$ cat config.mk
export PLATFORM = asap7
export DESIGN_NAME = cache_ahb_cfg_regs
export DESIGN_NICKNAME = d
export VERILOG_FILES = /design/src/rtl/cache_cfg_pkg.sv /design/src/rtl/cache_cfg_sat_cnt.sv /design/src/rtl/cache_ahb_cfg_regs.sv
export SDC_FILE = /design/constraint.sdc
export NUM_CORES = 1
export LEC_CHECK = 0
export BUFFER_PORTS_ARGS = -buffer_cell BUFx2_ASAP7_75t_R
export CORE_ASPECT_RATIO = 2
export CORE_MARGIN = 1
export CORE_UTILIZATION = 25
export CORNER = TC
export CTS_CLUSTER_SIZE = 14
export DETAILED_ROUTE_END_ITERATION = 10
export PLACE_DENSITY = 0.54
export SLEW_MARGIN = 20
export SYNTH_ARGS = -nofsm -noshare
export SYNTH_HDL_FRONTEND = slang
export SYNTH_HIERARCHICAL = 1
export SYNTH_MINIMUM_KEEP_SIZE = 0
export SYNTH_SLANG_ARGS = --single-unit
$ cat constraint.sdc
# times in ps, capacitances in fF
create_clock -name i_hclk -period 260 [get_ports i_hclk]
set_input_delay 26 -clock i_hclk [delete_from_list [all_inputs] [get_ports i_hclk]]
set_output_delay 26 -clock i_hclk [all_outputs]
set_load 3 [all_outputs]
$ cat src/rtl/cache_cfg_pkg.sv
// Shared definitions for the cache configuration register slave: register offsets,
// bit positions, FSM state encoding, AHB response codes and a byte-lane helper.
package cache_cfg_pkg;

    localparam int OFF_CTRL  = 'h00;
    localparam int OFF_STAT  = 'h04;
    localparam int OFF_IRQEN = 'h08;
    localparam int OFF_HIT   = 'h0C;
    localparam int OFF_MISS  = 'h10;

    localparam int CTRL_EN    = 0;
    localparam int CTRL_HPDIS = 1;
    localparam int CTRL_FLUSH = 2;

    localparam int STAT_BUSY  = 0;
    localparam int STAT_FDONE = 1;
    localparam int STAT_ERR   = 2;

    localparam logic HRESP_OKAY  = 1'b0;
    localparam logic HRESP_ERROR = 1'b1;

    typedef enum logic [2:0] {
        ST_IDLE,
        ST_WR,
        ST_RD,
        ST_ERR1,
        ST_ERR2
    } state_e;

    // Little-endian AHB byte lanes touched by a transfer of the given size.
    function automatic logic [3:0] byte_lanes(input logic [2:0] size, input logic [1:0] a);
        logic [3:0] l;
        case (size)
            3'd0:    l = 4'b0001 << a;
            3'd1:    l = a[1] ? 4'b1100 : 4'b0011;
            default: l = 4'b1111;
        endcase
        return l;
    endfunction

endpackage

$ cat src/rtl/cache_cfg_sat_cnt.sv
// Saturating event counter used for the cache hit/miss performance registers.
// A clear in the same cycle as an increment leaves the counter at zero.
module cache_cfg_sat_cnt
    import cache_cfg_pkg::*;
#(
    parameter int CNT_W = 32
) (
    input  logic             i_clk,
    input  logic             i_rst,
    input  logic             i_inc,
    input  logic             i_clr,
    output logic [CNT_W-1:0] o_q
);

    logic [CNT_W-1:0] cnt_q, cnt_d;

    always_comb begin
        cnt_d = cnt_q;
        if (i_clr) begin
            cnt_d = '0;
        end else if (i_inc && (cnt_q != {CNT_W{1'b1}})) begin
            cnt_d = cnt_q + CNT_W'(1);
        end
    end

    always_ff @(posedge i_clk or posedge i_rst) begin
        if (i_rst) begin
            cnt_q <= '0;
        end else begin
            cnt_q <= cnt_d;
        end
    end

    assign o_q = cnt_q;

endmodule

$ cat src/rtl/cache_ahb_cfg_regs.sv
// AHB-Lite slave for cache control/status: CTRL, STAT (sticky W1C), IRQEN and,
// when CACHE_CFG_PERF_CNT_EN is defined, HIT_CNT/MISS_CNT performance counters.
module cache_ahb_cfg_regs
    import cache_cfg_pkg::*;
#(
    parameter int REG_AW  = 5,
    parameter int RD_WAIT = 0,
    parameter int CNT_W   = 32
) (
    input  logic        i_hclk,
    input  logic        i_hreset,
    input  logic        i_hsel,
    input  logic        i_hwrite,
    input  logic        i_hready,
    input  logic [31:0] i_haddr,
    input  logic [2:0]  i_hsize,
    input  logic [1:0]  i_htrans,
    input  logic [31:0] i_hwdata,
    output logic        o_hready,
    output logic        o_hresp,
    output logic [31:0] o_hrdata,
    input  logic [3:0]  i_hprot_mem,
    output logic        o_bypass,
    output logic        o_cache_dis,
    output logic        o_flush_req,
    input  logic        i_flush_done,
    input  logic        i_hit,
    input  logic        i_miss,
    output logic        o_irq
);

    localparam logic [1:0] RD_WAIT_L = 2'(RD_WAIT);

    state_e            state_q, state_d;
    logic [REG_AW-1:0] addr_q, addr_d;
    logic [2:0]        size_q, size_d;
    logic [1:0]        wait_q, wait_d;
    logic              en_q, en_d, hpdis_q, hpdis_d, busy_q, busy_d;
    logic              fdone_q, fdone_d, errs_q, errs_d;
    logic [1:0]        irqen_q, irqen_d;

    logic              hready_c, resp_c, accept, req_err;
    logic              wr_en, rd_done, err_cycle;
    logic [REG_AW-1:0] woff;
    logic [3:0]        wlanes;
    logic [31:0]       rdata_c;

    function automatic logic is_mapped(input logic [REG_AW-1:0] off);
        logic [REG_AW-1:0] w;
        logic              m;
        w = {off[REG_AW-1:2], 2'b00};
        m = (w == REG_AW'(OFF_CTRL)) || (w == REG_AW'(OFF_STAT)) || (w == REG_AW'(OFF_IRQEN));
`ifdef CACHE_CFG_PERF_CNT_EN
        m = m || (w == REG_AW'(OFF_HIT)) || (w == REG_AW'(OFF_MISS));
`endif
        return m;
    endfunction

    assign hready_c = !((state_q == ST_ERR1) || ((state_q == ST_RD) && (wait_q != RD_WAIT_L)));
    assign accept   = i_hsel && i_htrans[1] && i_hready && hready_c;
    assign req_err  = (i_hsize > 3'd2)
                   || ((i_hsize == 3'd1) && i_haddr[0])
                   || ((i_hsize == 3'd2) && (i_haddr[1:0] != 2'b00))
                   || !is_mapped(i_haddr[REG_AW-1:0]);

    always_comb begin
        state_d   = state_q;
        addr_d    = addr_q;
        size_d    = size_q;
        wait_d    = wait_q;
        resp_c    = HRESP_OKAY;
        wr_en     = 1'b0;
        rd_done   = 1'b0;
        err_cycle = 1'b0;
        case (state_q)
            ST_WR:   wr_en = 1'b1;
            ST_RD: begin
                if (wait_q != RD_WAIT_L) begin
                    wait_d = wait_q + 2'd1;
                end else begin
                    rd_done = 1'b1;
                end
            end
            ST_ERR1: begin
                resp_c    = HRESP_ERROR;
                err_cycle = 1'b1;
                state_d   = ST_ERR2;
            end
            ST_ERR2: resp_c = HRESP_ERROR;
            default: ;
        endcase
        // Any cycle that finishes the current data phase may also open the next one.
        if (hready_c) begin
            state_d = ST_IDLE;
            if (accept) begin
                addr_d  = i_haddr[REG_AW-1:0];
                size_d  = i_hsize;
                wait_d  = 2'd0;
                state_d = req_err ? ST_ERR1 : (i_hwrite ? ST_WR : ST_RD);
            end
        end
    end

    assign woff   = {addr_q[REG_AW-1:2], 2'b00};
    assign wlanes = byte_lanes(size_q, addr_q[1:0]);

    always_comb begin
        en_d    = en_q;
        hpdis_d = hpdis_q;
        busy_d  = busy_q;
        fdone_d = fdone_q;
        errs_d  = errs_q;
        irqen_d = irqen_q;
        if (wr_en && wlanes[0]) begin
            if (woff == REG_AW'(OFF_CTRL)) begin
                en_d    = i_hwdata[CTRL_EN];
                hpdis_d = i_hwdata[CTRL_HPDIS];
                if (i_hwdata[CTRL_FLUSH] && !busy_q) begin
                    busy_d = 1'b1;
                end
            end else if (woff == REG_AW'(OFF_STAT)) begin
                if (i_hwdata[STAT_FDONE]) fdone_d = 1'b0;
                if (i_hwdata[STAT_ERR])   errs_d  = 1'b0;
            end else if (woff == REG_AW'(OFF_IRQEN)) begin
                irqen_d = i_hwdata[2:1];
            end
        end
        // Hardware set events come last so they win over a same-cycle W1C.
        if (busy_q && i_flush_done) begin
            busy_d  = 1'b0;
            fdone_d = 1'b1;
        end
        if (err_cycle) begin
            errs_d = 1'b1;
        end
    end

`ifdef CACHE_CFG_PERF_CNT_EN
    logic [CNT_W-1:0] hit_cnt, miss_cnt;

    cache_cfg_sat_cnt #(.CNT_W(CNT_W)) u_hit_cnt (
        .i_clk (i_hclk),
        .i_rst (i_hreset),
        .i_inc (i_hit),
        .i_clr (wr_en && (woff == REG_AW'(OFF_HIT))),
        .o_q   (hit_cnt)
    );

    cache_cfg_sat_cnt #(.CNT_W(CNT_W)) u_miss_cnt (
        .i_clk (i_hclk),
        .i_rst (i_hreset),
        .i_inc (i_miss),
        .i_clr (wr_en && (woff == REG_AW'(OFF_MISS))),
        .o_q   (miss_cnt)
    );
`endif

    always_comb begin
        rdata_c = 32'h0;
        if (rd_done) begin
            if (woff == REG_AW'(OFF_CTRL)) begin
                rdata_c[CTRL_EN]    = en_q;
                rdata_c[CTRL_HPDIS] = hpdis_q;
            end else if (woff == REG_AW'(OFF_STAT)) begin
                rdata_c[STAT_BUSY]  = busy_q;
                rdata_c[STAT_FDONE] = fdone_q;
                rdata_c[STAT_ERR]   = errs_q;
            end else if (woff == REG_AW'(OFF_IRQEN)) begin
                rdata_c[2:1] = irqen_q;
`ifdef CACHE_CFG_PERF_CNT_EN
            end else if (woff == REG_AW'(OFF_HIT)) begin
                rdata_c = 32'(hit_cnt);
            end else if (woff == REG_AW'(OFF_MISS)) begin
                rdata_c = 32'(miss_cnt);
`endif
            end
        end
    end

    always_ff @(posedge i_hclk or posedge i_hreset) begin
        if (i_hreset) begin
            state_q <= ST_IDLE;
            addr_q  <= '0;
            size_q  <= '0;
            wait_q  <= '0;
            en_q    <= 1'b0;
            hpdis_q <= 1'b0;
            busy_q  <= 1'b0;
            fdone_q <= 1'b0;
            errs_q  <= 1'b0;
            irqen_q <= '0;
        end else begin
            state_q <= state_d;
            addr_q  <= addr_d;
            size_q  <= size_d;
            wait_q  <= wait_d;
            en_q    <= en_d;
            hpdis_q <= hpdis_d;
            busy_q  <= busy_d;
            fdone_q <= fdone_d;
            errs_q  <= errs_d;
            irqen_q <= irqen_d;
        end
    end

    assign o_hready    = hready_c;
    assign o_hresp     = resp_c;
    assign o_hrdata    = rdata_c;
    assign o_bypass    = !en_q;
    assign o_cache_dis = hpdis_q & i_hprot_mem[0];
    assign o_flush_req = busy_q;
    assign o_irq       = |({errs_q, fdone_q} & irqen_q);

    logic unused_ok;
`ifdef CACHE_CFG_PERF_CNT_EN
    assign unused_ok = ^{i_haddr[31:REG_AW], i_htrans[0], i_hwdata[31:3], i_hprot_mem[3:1]};
`else
    assign unused_ok = ^{i_haddr[31:REG_AW], i_htrans[0], i_hwdata[31:3], i_hprot_mem[3:1],
                         i_hit, i_miss};
`endif

endmodule

* Word level (Yosys, flattened, before mapping)
Index checks and enable logic that the tools add are counted.
Word-level totals: register bits after elaboration 20, output and inout port bits 38, logic and storage cells 108
Cells by class: add/subtract/negate cells 1, $lt $le $gt $ge 1, eq/ne operators 14, shift-type cells 1, multiplexer cells 36, bitwise operators 5, reduce and logical (&&, ||, !) cells 40
Operators with widths (count):
- 1-bit 2-to-1 mux | 22
- 2-bit 2-to-1 mux | 10
- 2-bit nonzero test | 10
- 3-bit by 1-bit equality test with 1-bit output (second input constant) | 5
- 3-bit by 2-bit equality test with 1-bit output (second input constant) | 5
- 4-bit AND reduction | 3
- 1-bit logical AND | 9
- 3-bit 2-to-1 mux | 3
- 3-bit zero test | 2
- 1-bit logical OR | 6
- 5-bit zero test | 1
- 1-bit zero test | 4
- 2-bit != test (second input constant) | 2
- 2-bit AND reduction | 2
- 2-bit OR reduction | 2
- 3-bit equality test (second input constant) | 1
- 3-bit by 2-bit greater-than comparator with 1-bit output (second input constant) | 1
- 1-bit NOT | 3
- 3-bit AND reduction | 1
- 2-bit by 1-bit adder with 2-bit output (second input constant) | 1
- 2-bit bitwise AND | 1
- 2-bit by 1-bit != test with 1-bit output (second input constant) | 1
- 1-bit case mux with 2 select lines | 1
- 1-bit by 2-bit left shift with 1-bit output (first input constant) | 1
- 1-bit bitwise AND | 1

* Logic depth before layout (Yosys ltp)
Gate-level depths: netlist (run 1).
word-level depth 8, gate-level depth with buffers 7, gate-level depth less buffers 5

* Least setup slack after synthesis (run 1)
OpenSTA, ideal clock, no wires.
path type register to register, start register wait_q[1], end register wait_q[0], arrival time 221.9 ps, required time 241.2 ps, slack 19.4 ps, cell stages (with the launch flop) 8, period minus slack after synthesis 240.6 ps, path through DFFASRHQNx1 -> BUFx6f -> AND3x1 -> OR3x1 -> BUFx6f -> NAND2x2 -> BUFx6f -> OA21x2
On the way: longest elaborated chain between the ends 7, elaborated cells on any way between the ends 9, classes of those cells mux (4); reduce/logical (5)
RTL lines:
- start, declared | RTL line cache_ahb_cfg_regs.sv:37 | logic [1:0] wait_q, wait_d;
- start signal, assigned | RTL line cache_ahb_cfg_regs.sv:196 | wait_q <= wait_d;
- 2-bit nonzero test | RTL line cache_ahb_cfg_regs.sv:59 | assign hready_c = !((state_q == ST_ERR1) || ((state_q == ST_RD) && (wait_q != RD_WAIT_L)));
- 1-bit logical AND | RTL line cache_ahb_cfg_regs.sv:59
- 1-bit logical OR | RTL line cache_ahb_cfg_regs.sv:59
- 1-bit zero test | RTL line cache_ahb_cfg_regs.sv:59
- named net o_hready | RTL line cache_ahb_cfg_regs.sv:19 | output logic o_hready,
- 1-bit logical AND | RTL line cache_ahb_cfg_regs.sv:60 | assign accept = i_hsel && i_htrans[1] && i_hready && hready_c;
- 2-bit 2-to-1 mux | RTL line cache_ahb_cfg_regs.sv:95 | if (accept) begin
- 2-bit 2-to-1 mux | RTL line cache_ahb_cfg_regs.sv:93 | if (hready_c) begin
- named net wait_d[0] | RTL line cache_ahb_cfg_regs.sv:37
The timed path passes the listed nets, and every way through them passes these cells. A chain may end at the register's enable or synchronous reset.

* Final worst setup path (run 1)
start register addr_q[2], end output o_hrdata[0]
On the way: longest elaborated chain between the ends 4, elaborated cells on any way between the ends 5, classes of those cells eq/ne (1); mux (3); reduce/logical (1)
RTL lines:
- start, declared | RTL line cache_ahb_cfg_regs.sv:35 | logic [REG_AW-1:0] addr_q, addr_d;
- start signal, assigned | RTL line cache_ahb_cfg_regs.sv:194 | addr_q <= addr_d;
- 3-bit by 1-bit equality test with 1-bit output | RTL line cache_ahb_cfg_regs.sv:164 | end else if (woff == REG_AW'(OFF_STAT)) begin
- 1-bit 2-to-1 mux | RTL line cache_ahb_cfg_regs.sv:164
- 2-bit 2-to-1 mux * | RTL line cache_ahb_cfg_regs.sv:161 | if (woff == REG_AW'(OFF_CTRL)) begin
- 3-bit 2-to-1 mux * | RTL line cache_ahb_cfg_regs.sv:160 | if (rd_done) begin
- end, declared | RTL line cache_ahb_cfg_regs.sv:21 | output logic [31:0] o_hrdata,
Every way passes the cells marked *; elsewhere a longest branch is shown, timed or not.

==> summary.md, run 1 <==
| Metric | Value |
|---|---|
| Fill count | 402 |
| Initial drt markers | 25 |
| WHS Path Cells | 2 |
| Most common cell after layout, fill and taps aside | BUFx2 |
| Asr flop ratio synth | 100.0% |
| Ratio of cells with drive above 1 in the final layout | 39.73% |
| Core Region | 71.85 µm² |
| Final clock skew | 2.287 ps |
| Peak VDD IR | 1.986 mV |
| Crit Path Max Fanout | 6 |
| Cell area after placement | 22.82 µm² |
| Placed wire-length estimate | 309.7 µm |
| Pin slew with the least headroom to its limit | 170.1 ps |
| Family with the most delay on the worst path | flip-flops |
| Synth warn | 32 |
| Max-slew violation count | 0 |
| Via count | 1,375 |
| Seq. cell area | 7.582 µm² |
| Critical path origin | addr_q[2] |
| Routed len/inst | 1.251 µm |
| # setup viols final | 3 |
| Max stage delay cell, worst path | DFFASRHQNx1 |
| Seq/Total Area, Yosys | 40.85% |
| CP required | 234 ps |
| Cell mode on critical path | BUFx3 |
| Sw frac | 35.17% |
| Clock-pin slew on the worst setup and hold paths | 24 ps |
| Drc violations | 0 |
| Clock root buffer | BUFx4 |
| Pwr Total | 258.7 µW |
| Fmax | 3682 MHz |
| CTS sink count | 20 |
| Die Wd | 8.092 µm |
| Sequential Power Share | 40.5% |
| Vias in the first global route | 1,429 |
| P&R area growth vs syn | 36.92% |
| Most frequent cells in the layout | BUFx2 (34), TIELOx1 (29), DFFASRHQNx1 (20), TIEHIx1 (20), BUFx3 (19) |
| Syn_area_per_cell | 0.1263 µm² |
| Worst Hold Class | in -> reg |
| Critical path class | reg -> out |
| WL final | 384 µm |
| Via-per-instance ratio | 4.479 |
| Tcrit/Tclk final | 104.5% |
| Clk pwr share | 20.4% |
| Crit. End Element | output port |
| Leakage | 18.29 nW |
| Total grt overflow | 0 |
| Wire length on M2 | 123 µm |
| M3 wire len | 193 µm |
| Pre-CTS setup slack | 22.96 ps |
| Final non-filler cell area | 25.41 µm² |
| Fin Hold WS | 2.442 ps |
| Clock Latency Late Sink | 53 ps |
| Flops & latches, synth | 20 |
| Hold path start | i_hwrite |
| Gate Count Post-Synth | 147 |
| Gr usage total | 4.384% |
| Inserted Clock Buffers | 3 |
| Reg2Reg Depth | 5 |
| Status | finished with violations |
| First-pass GRT wire length | 623 µm |
| Final setup margin | -11.57 ps |
| Die Area | 114.8 µm² |
| Ant. Diodes | 0 |
| Crit start category | register |
| Clock buffer depth | 2 |
| Int Pwr | 167.7 µW |
| Die Y | 14.18 µm |
| Multi-input gate area | 7.552 µm² |
| Nets | 301 |
| IO Count | 119 |
| H-tree depth | 1 |
| Minimum clock period | 271.6 ps |
| # Max-Cap Violations | 0 |
| R2r startpoint | state_q[0] |
| Starting Density | 25.83% |
| ANT nets after route | 0 |
| Largest net degree at the start of global routing | 21 |
| Cell Area, Synth | 18.56 µm² |
| RSZ-0062 raised after global routing | true |
| Synth cell types | 26 |
| TritonRoute pass-1 iters | 2 |
| Top_reg_cell synth | DFFASRHQNx1 |
| CP Cell Sequence | BUFx3 > NAND2x1 > OA211x2 > AND5x1 > BUFx3 |
| CTS tree | done |
| Routed M4 length | 43 µm |
| Gp weighted congestion | 0.5074 |
| Failing checks | negative setup slack |
| Arrival time worst endpoint | 246 ps |
| Hold Path Sink | state_q[0] |
| R2R setup slack | 12 ps |
| Final hold vios | 0 |
| Combinational group share of total power | 39.1% |
| P_sw | 90.99 µW |
| Pwr Density | 10,180 nW/µm² |
| Max stage delay on crit path | 63 ps |
| CP bufs+invs | 2 |
| Std cell rows | 44 |
| Slew HR | 46.83% |
| Worst R2R End | addr_q[4] |
| PortBufs | 27 |
[logic make-up (layout without fill, tap and decap cells)]
logic type,after synthesis,after routing,share of synthesized area [%]
AND/OR/NAND/NOR,37,37,18.46
buffers and inverters,51,76,18.93
AO/OA/AOI/OAI,37,37,21.29
flip-flops,20,20,40.85
other,2,49,0.4713
[synthesized netlist by cell type, types with 2 or more instances]
cell | instances | share of area (%)
AO21x1 | 9 | 4.2
AND4x1 | 4 | 2.2
BUFx6f | 4 | 3.1
NAND2x1 | 12 | 5.7
AND3x1 | 8 | 3.8
OAI21x1 | 2 | 1.3
AND2x2 | 2 | 0.94
DFFASRHQNx1 | 20 | 41
OA21x2 | 16 | 8.8
OAI22x1 | 2 | 1.6
OA211x2 | 4 | 2.5
OR3x1 | 5 | 2.4
INVx1 | 17 | 4.0
BUFx2 | 30 | 12
[final cells by class]
type	instances	share of cell area, %
tie cells	49	8.434
clock inverters	1	0.2869
multi-input cells	74	29.72
inverters	17	2.983
well taps	88	10.10
clock buffers	3	1.205
repair buffers	55	17.44
flip-flops and latches	20	29.83
[per-layer routing]
metal	global-route usage [%]	up-vias	share of wire, %
M3	9.183	76	50
M1	-	556	-
M6	0	0	0
M2	7.441	726	32
M4	2.140	17	11
M7	0	-	0
M5	2.722	0	6.3
[metrics by stage]
stage                     util [%]  std cells  setup TNS (ps)
final                        35.37        307          -27.82
after global routing         35.37        307          -51.58
after CTS                    34.98        304          -35.95
after detailed placement     31.76        280               0
after global placement       31.76        280               0
after floorplan                  -        194               0
[timing repair]
action / in CTS / in global routing
gates cloned: 0 / 0
gates resized for setup: 10 / 1
setup buffers: 8 / 4
hold buffers: 12 / 0
setup endpoints to repair: 4 / 5
pin swaps: 8 / 5
hold endpoints to repair: 14 / 0
[worst register-to-register path, stage delays in order, from the launching register on]
cell and delay, ps:
DFFASRHQNx1 75, AND3x1 25, OR3x1 36, BUFx3 24, NAND2x2 36, OA21x2 36
[how the worst max path moves through the flow]
stage               slack, ps           to  depth (start not counted)
floorplan                  19    wait_q[0]                          7
global placement           25  o_flush_req                          5
detailed placement         23  o_flush_req                          5
CTS                       -14  o_hrdata[0]                          5
global route              -20  o_hrdata[0]                          5
finish                    -12  o_hrdata[0]                          5
[power by group through the flow]
stage / Clock [mW] / Sequential, mW / Combinational, mW
2_1_floorplan: 0 / 0.109 / 0.0751
3_3_place_gp: 0 / 0.108 / 0.0898
3_5_place_dp: 0 / 0.108 / 0.0899
4_1_cts: 0.0543 / 0.105 / 0.101
5_1_grt: 0.0565 / 0.106 / 0.106
6_report: 0.0527 / 0.105 / 0.101
[flip-flops by register name, summed over array words and instances (netlist names)]
signal and flops:
en_q 1, state_q 3, o_flush_req 1, addr_q 5
hpdis_q 1, size_q 3, irqen_q 2, wait_q 2
errs_q 1, fdone_q 1
Power figures use the tool's default switching activity.
==> run 2, diff against run 1 <==
--- a/config.mk
+++ b/config.mk
@@ -6,7 +6,7 @@
 export NUM_CORES = 1
 export LEC_CHECK = 0
 export BUFFER_PORTS_ARGS = -buffer_cell BUFx2_ASAP7_75t_R
-export CORE_ASPECT_RATIO = 2
+export CORE_ASPECT_RATIO = 1.75
 export CORE_MARGIN = 1
 export CORE_UTILIZATION = 25
 export CORNER = TC
==> summary.md, run 2 (synthesis gave the netlist of run 1 again) <==
| Metric | Value |
|---|---|
| Status | finished with violations |
| Tcrit/Tclk final | 105.2% (+0.73 points) |
| Gp weighted congestion | 0.5298 (+4.4%) |
| R2R setup slack | 11 ps (about the same) |
| Largest regs | addr_q (5), size_q (3), state_q (3) |
| CTS sink count | 20 (unchanged) |
| Nets | 301 (unchanged) |
| Drc violations | 0 (unchanged) |
| CP required | 234 ps (about the same) |
| Fin Hold WS | 3.968 ps (+1.526 ps) |
| Final setup margin | -13.47 ps (-1.893 ps) |
| WHS Path Cells | 2 (unchanged) |
| Final non-filler cell area | 25.17 µm² (-0.98%) |
| # setup viols final | 3 (unchanged) |
| RSZ-0062 raised after global routing | true |
| Worst Hold Class | in -> reg |
| Placed wire-length estimate | 301.9 µm (-2.5%) |
| Die Area | 114.1 µm² (-0.63%) |
| Clock buffer depth | 2 (unchanged) |
| Std cell rows | 41 (-6.8%) |
| Most common cell after layout, fill and taps aside | BUFx2 |
| Peak VDD IR | 2.549 mV (+28%) |
| ANT nets after route | 0 (unchanged) |
| H-tree depth | 1 (unchanged) |
| IO Count | 119 (unchanged) |
| R2r startpoint | state_q[0] |
| Gr usage total | 4.407% (+0.023 points) |
| Pin slew with the least headroom to its limit | 169.8 ps (-0.2976 ps) |
| Final hold vios | 0 (unchanged) |
| P&R area growth vs syn | 35.59% |
| Cell area after placement | 22.73 µm² (-0.38%) |
| Starting Density | 25.87% (+0.042 points) |
| Most frequent cells in the layout | BUFx2 (34), TIELOx1 (29), DFFASRHQNx1 (20), TIEHIx1 (20), BUFx3 (19) |
| Pwr Density | 10,300 nW/µm² (+1.2%) |
| Critical path class | reg -> out |
| PortBufs | 27 (unchanged) |
| Die Y | 13.40 µm (-5.5%) |
| Fmax | 3657 MHz (-0.69%) |
| Die Wd | 8.513 µm (+5.2%) |
| Worst R2R End | addr_q[4] |
| Clock-pin slew on the worst setup and hold paths | 24 ps (about the same) |
| Hold Path Sink | state_q[0] |
| Hold path start | i_hwrite |
| Slew HR | 46.93% (+0.093 points) |
| Arrival time worst endpoint | 247 ps (+2 ps) |
| Via count | 1,374 (-0.073%) |
| Clock Latency Late Sink | 53 ps (about the same) |
| Crit start category | register |
| Clock root buffer | BUFx4 |
| Failing checks | negative setup slack |
| Minimum clock period | 273.5 ps (+1.893 ps) |
| Total grt overflow | 0 (unchanged) |
| Via-per-instance ratio | 4.565 (+1.9%) |
| Crit. End Element | output port |
| Post-Route Setup TNS | -27.13 ps (+0.6849 ps) |
| TritonRoute pass-1 iters | 4 (+2) |
| Routed len/inst | 1.272 µm (+1.7%) |
| # Max-Cap Violations | 0 (unchanged) |
| First-pass GRT wire length | 621 µm (-0.32%) |
| Max-slew violation count | 0 (unchanged) |
| Crit Path Max Fanout | 2 (-4) |
| Initial drt markers | 10 (-60%) |
| Core Region | 71.73 µm² (-0.16%) |
| CTS tree | done |
| Leakage | 18.05 nW (-1.3%) |
| Largest net degree at the start of global routing | 21 (unchanged) |
| Max FFs per register | 5 (unchanged) |
| Biggest register | addr_q |
| Ratio of cells with drive above 1 in the final layout | 39.27% (-0.46 points) |
| Final clock skew | 2.766 ps (+0.4790 ps) |
| Ant. Diodes | 0 (unchanged) |
| Core Util, Final | 35.08% (-0.29 points) |
| WL final | 383 µm (-0.26%) |
| Reg2Reg Depth | 5 (unchanged) |
| Inserted Clock Buffers | 3 (unchanged) |
| Vias in the first global route | 1,454 (+1.7%) |
## run 2: worst max-delay path: stages (launching register included)
cell and delay (ps):
DFFASRHQNx1 63, INVx1 16, AND3x1 31, AO32x1 27, AND4x2 38, BUFx6f 19
## run 2: worst max-delay path by stage
| stage | from | endpoint | slack [ps] | cells after the start |
|---|---|---|---|---|
| floorplan | wait_q[1] | wait_q[0] | 19 | 7 |
| global placement | state_q[0] | o_flush_req | 25 | 5 |
| detailed placement | state_q[0] | o_flush_req | 24 | 5 |
| CTS | addr_q[2] | o_hrdata[0] | -11 | 5 |
| global route | addr_q[2] | o_hrdata[2] | -20 | 5 |
| finish | addr_q[2] | o_hrdata[2] | -13 | 5 |
## run 2: cell type report
type	instances	area [µm²]
Fill cell	408	46.57
Sequential cell	20	7.582
Multi-Input combinational cell	74	7.494
Timing Repair Buffer	55	4.432
Tap cell	82	2.391
Tie cell	49	2.143
Inverter	17	0.7436
Clock buffer	3	0.3062
Clock inverter	1	0.07290
## run 2: power by group
group / total (mW) / internal [mW] / switching (mW)
combinational: 0.102 / 0.0518 / 0.0502
clock: 0.0524 / 0.0226 / 0.0298
sequential: 0.105 / 0.0939 / 0.0109
## run 2: layer usage
| metal | global-route usage, % | routed length, µm | vias up | share of wire (%) |
|---|---|---|---|---|
| M1 | - | - | 556 | - |
| M2 | 7.528 | 121 | 708 | 32 |
| M3 | 9.237 | 192 | 88 | 50 |
| M4 | 2.804 | 51 | 22 | 13 |
| M5 | 2.036 | 17 | 0 | 4.4 |
| M6 | 0 | 0 | 0 | 0 |
| M7 | 0 | 0 | - | 0 |
## run 2: what timing repair did
item / CTS / global route
resized for setup: 7 / 2
hold buffers: 12 / 0
endpoints found under the hold margin: 14 / 0
setup buffers: 8 / 3
endpoints found under the setup margin: 4 / 5
pin swaps: 6 / 4
## run 2: through the flow
stage          cells  total power [mW]  setup slack [ps]
3_5_place_dp     275            0.1990             24.31
6_report         301            0.2592            -13.47
4_1_cts          299            0.2603            -11.28
2_1_floorplan    194            0.1842             19.37
3_3_place_gp     275            0.1988             24.84
5_1_grt          301            0.2702            -20.29
==> run 3, diff against run 2 <==
--- a/config.mk
+++ b/config.mk
@@ -10,9 +10,9 @@
 export CORE_MARGIN = 1
 export CORE_UTILIZATION = 25
 export CORNER = TC
+export CTS_BUF_LIST = BUFx4_ASAP7_75t_R
 export CTS_CLUSTER_SIZE = 14
 export DETAILED_ROUTE_END_ITERATION = 10
-export PLACE_DENSITY = 0.54
 export SLEW_MARGIN = 20
 export SYNTH_ARGS = -nofsm -noshare
 export SYNTH_HDL_FRONTEND = slang
==> summary.md, run 3 (synthesis gave the netlist of run 1 again) <==
| Metric | Value |
|---|---|
| Post-Route Setup TNS | -26.21 ps (+0.9272 ps) |
| Leakage | 17.78 nW (-1.5%) |
| Routed len/inst | 1.244 µm (-2.2%) |
| Peak VDD IR | 1.949 mV (-24%) |
| Sw frac | 34.94% (-0.14 points) |
| Dpl cells | 274 (-0.36%) |
| Initial drt markers | 25 (+15) |
| Biggest register | addr_q |
| Largest net degree at the start of global routing | 21 (unchanged) |
| Clock root buffer | BUFx4 |
| CTS tree | done |
| Worst Hold Class | in -> reg |
| Cell area after placement | 22.64 µm² (-0.38%) |
| PortBufs | 27 (unchanged) |
| Status | finished with violations |
| CP required | 234 ps (about the same) |
| Most common cell after layout, fill and taps aside | BUFx2 |
| Drc violations | 0 (unchanged) |
| Minimum clock period | 270.9 ps (-2.547 ps) |
| Combinational group share of total power | 39.1% (-0.3 points) |
| RSZ-0062 raised after global routing | true |
| WL final | 372 µm (-2.9%) |
| Gp weighted congestion | 0.4983 (-5.9%) |
| # setup viols final | 3 (unchanged) |
| Starting Density | 25.87% (unchanged) |
| Ant. Diodes | 0 (unchanged) |
| Vias in the first global route | 1,359 (-6.5%) |
| Critical path class | reg -> out |
| Final non-filler cell area | 24.96 µm² (-0.81%) |
| Clk pwr share | 19.9% (-0.3 points) |
| ANT nets after route | 0 (unchanged) |
| Max FFs per register | 5 (unchanged) |
| Total grt overflow | 0 (unchanged) |
| Die Y | 13.40 µm (unchanged) |
| Placed wire-length estimate | 302.3 µm (+0.13%) |
| Final hold vios | 0 (unchanged) |
| Die Area | 114.1 µm² (unchanged) |
| Crit start category | register |
| Clock-pin slew on the worst setup and hold paths | 23 ps (about the same) |
| Clock Latency Late Sink | 52 ps (about the same) |
| Die Wd | 8.513 µm (unchanged) |
| Slew HR | 47.05% (+0.12 points) |
| Largest regs | addr_q (5), size_q (3), state_q (3) |
| Sequential Power Share | 41.0% (+0.6 points) |
| Failing checks | negative setup slack |
| Core Region | 71.73 µm² (unchanged) |
| Pin slew with the least headroom to its limit | 169.4 ps (-0.3927 ps) |
| Int Pwr | 165.3 µW (-1.8%) |
| Pre-CTS setup slack | 20.40 ps (-3.912 ps) |
| TritonRoute pass-1 iters | 2 (-2) |
| Clock buffer depth | 2 (unchanged) |
| Arrival time worst endpoint | 245 ps (-3 ps) |
| Max stage delay on crit path | 62 ps (-2 ps) |
| Crit. End Element | output port |
| Crit Path Max Fanout | 6 (+4) |
| CTS sink count | 20 (unchanged) |
| Final clock skew | 2.537 ps (-0.2291 ps) |
| IO Count | 119 (unchanged) |
| Non-filler cells in the finished layout | 299 (-0.66%) |
| Pwr Density | 10,180 nW/µm² (-1.2%) |
| Max-slew violation count | 0 (unchanged) |
| Via count | 1,389 (+1.1%) |
| Inserted Clock Buffers | 3 (unchanged) |
| CP Cell Sequence | BUFx3 > AND2x2 > AO32x1 > AND4x2 > BUFx6f |
| P&R area growth vs syn | 34.49% |
| Nets | 299 (-0.66%) |
| Gr usage total | 4.112% (-0.30 points) |
| Most frequent cells in the layout | BUFx2 (35), TIELOx1 (29), DFFASRHQNx1 (20), TIEHIx1 (20), INVx1 (17) |
| P_sw | 88.79 µW (-2.4%) |
| Fmax | 3691 MHz (+0.94%) |
| Std cell rows | 41 (unchanged) |
| First-pass GRT wire length | 582 µm (-6.3%) |
| H-tree depth | 1 (unchanged) |
| Via-per-instance ratio | 4.645 (+1.8%) |
| Tcrit/Tclk final | 104.2% (-0.98 points) |
| # Max-Cap Violations | 0 (unchanged) |
| Ratio of cells with drive above 1 in the final layout | 38.71% (-0.56 points) |
| Max stage delay cell, worst path | DFFASRHQNx1 |
| Final setup margin | -10.92 ps (+2.547 ps) |
-- run 3: repair_timing --
item / CTS / global route
resized for setup: 7 / 1
endpoints found under the setup margin: 4 / 5
endpoints found under the hold margin: 13 / 0
setup buffers: 6 / 4
pin swaps: 5 / 4
hold buffers: 12 / 0
-- run 3: metal layers --
| metal | wire length, µm | track usage [%] | vias to the layer above |
|---|---|---|---|
| M7 | 0 | 0 | - |
| M6 | 0 | 0 | 0 |
| M5 | 18 | 1.776 | 0 |
| M4 | 49 | 2.728 | 23 |
| M3 | 186 | 8.610 | 78 |
| M2 | 117 | 7.047 | 736 |
| M1 | - | - | 552 |
-- run 3: final timing paths --
kind	cells after the start	startpoint	to	slack [ps]
max in group asynchronous	2	i_hreset	state_q[2]	219
worst min register to register	1	fdone_q	fdone_q	58
worst max-delay path	5	addr_q[2]	o_hrdata[2]	-11
min in group asynchronous	2	i_hreset	en_q	11
worst max register to register	5	state_q[0]	addr_q[0]	10
worst min-delay path	2	i_hwrite	state_q[0]	4
-- run 3: cell type report --
class / instances / area, µm²
fillers: 386 / 46.77
multi-input cells: 74 / 7.494
repair buffers: 53 / 4.243
tie cells: 49 / 2.143
inverters: 17 / 0.7436
well taps: 82 / 2.391
flip-flops and latches: 20 / 7.582
clock inverters: 1 / 0.05832
clock buffers: 3 / 0.3062
-- run 3: metrics by stage --
| step | hold WS, ps | total power [mW] | util (%) |
|---|---|---|---|
| after floorplan | 31.13 | 0.1842 | - |
| after global placement | 50.42 | 0.1972 | 31.56 |
| after detailed placement | 49.88 | 0.1976 | 31.56 |
| after CTS | 3.260 | 0.2537 | 34.41 |
| after global routing | 2.597 | 0.2638 | 34.80 |
| final | 3.534 | 0.2541 | 34.80 |
-- run 3: critical path, delay by kind of cell, from the launching register on --
kind | cells | cell delay (ps)
DFF | 1 | 62
buffers and inverters | 2 | 45
and+or+nand+nor | 2 | 60
AOI/OAI and AO/OA | 1 | 25
-- run 3: power groups by stage --
stage                     Sequential, mW  Clock, mW  Combinational, mW
after floorplan                    0.109          0             0.0751
after global placement             0.107          0             0.0898
after detailed placement           0.108          0             0.0901
after CTS                          0.105     0.0512             0.0979
after global routing               0.106     0.0541              0.104
final                              0.104     0.0506             0.0992
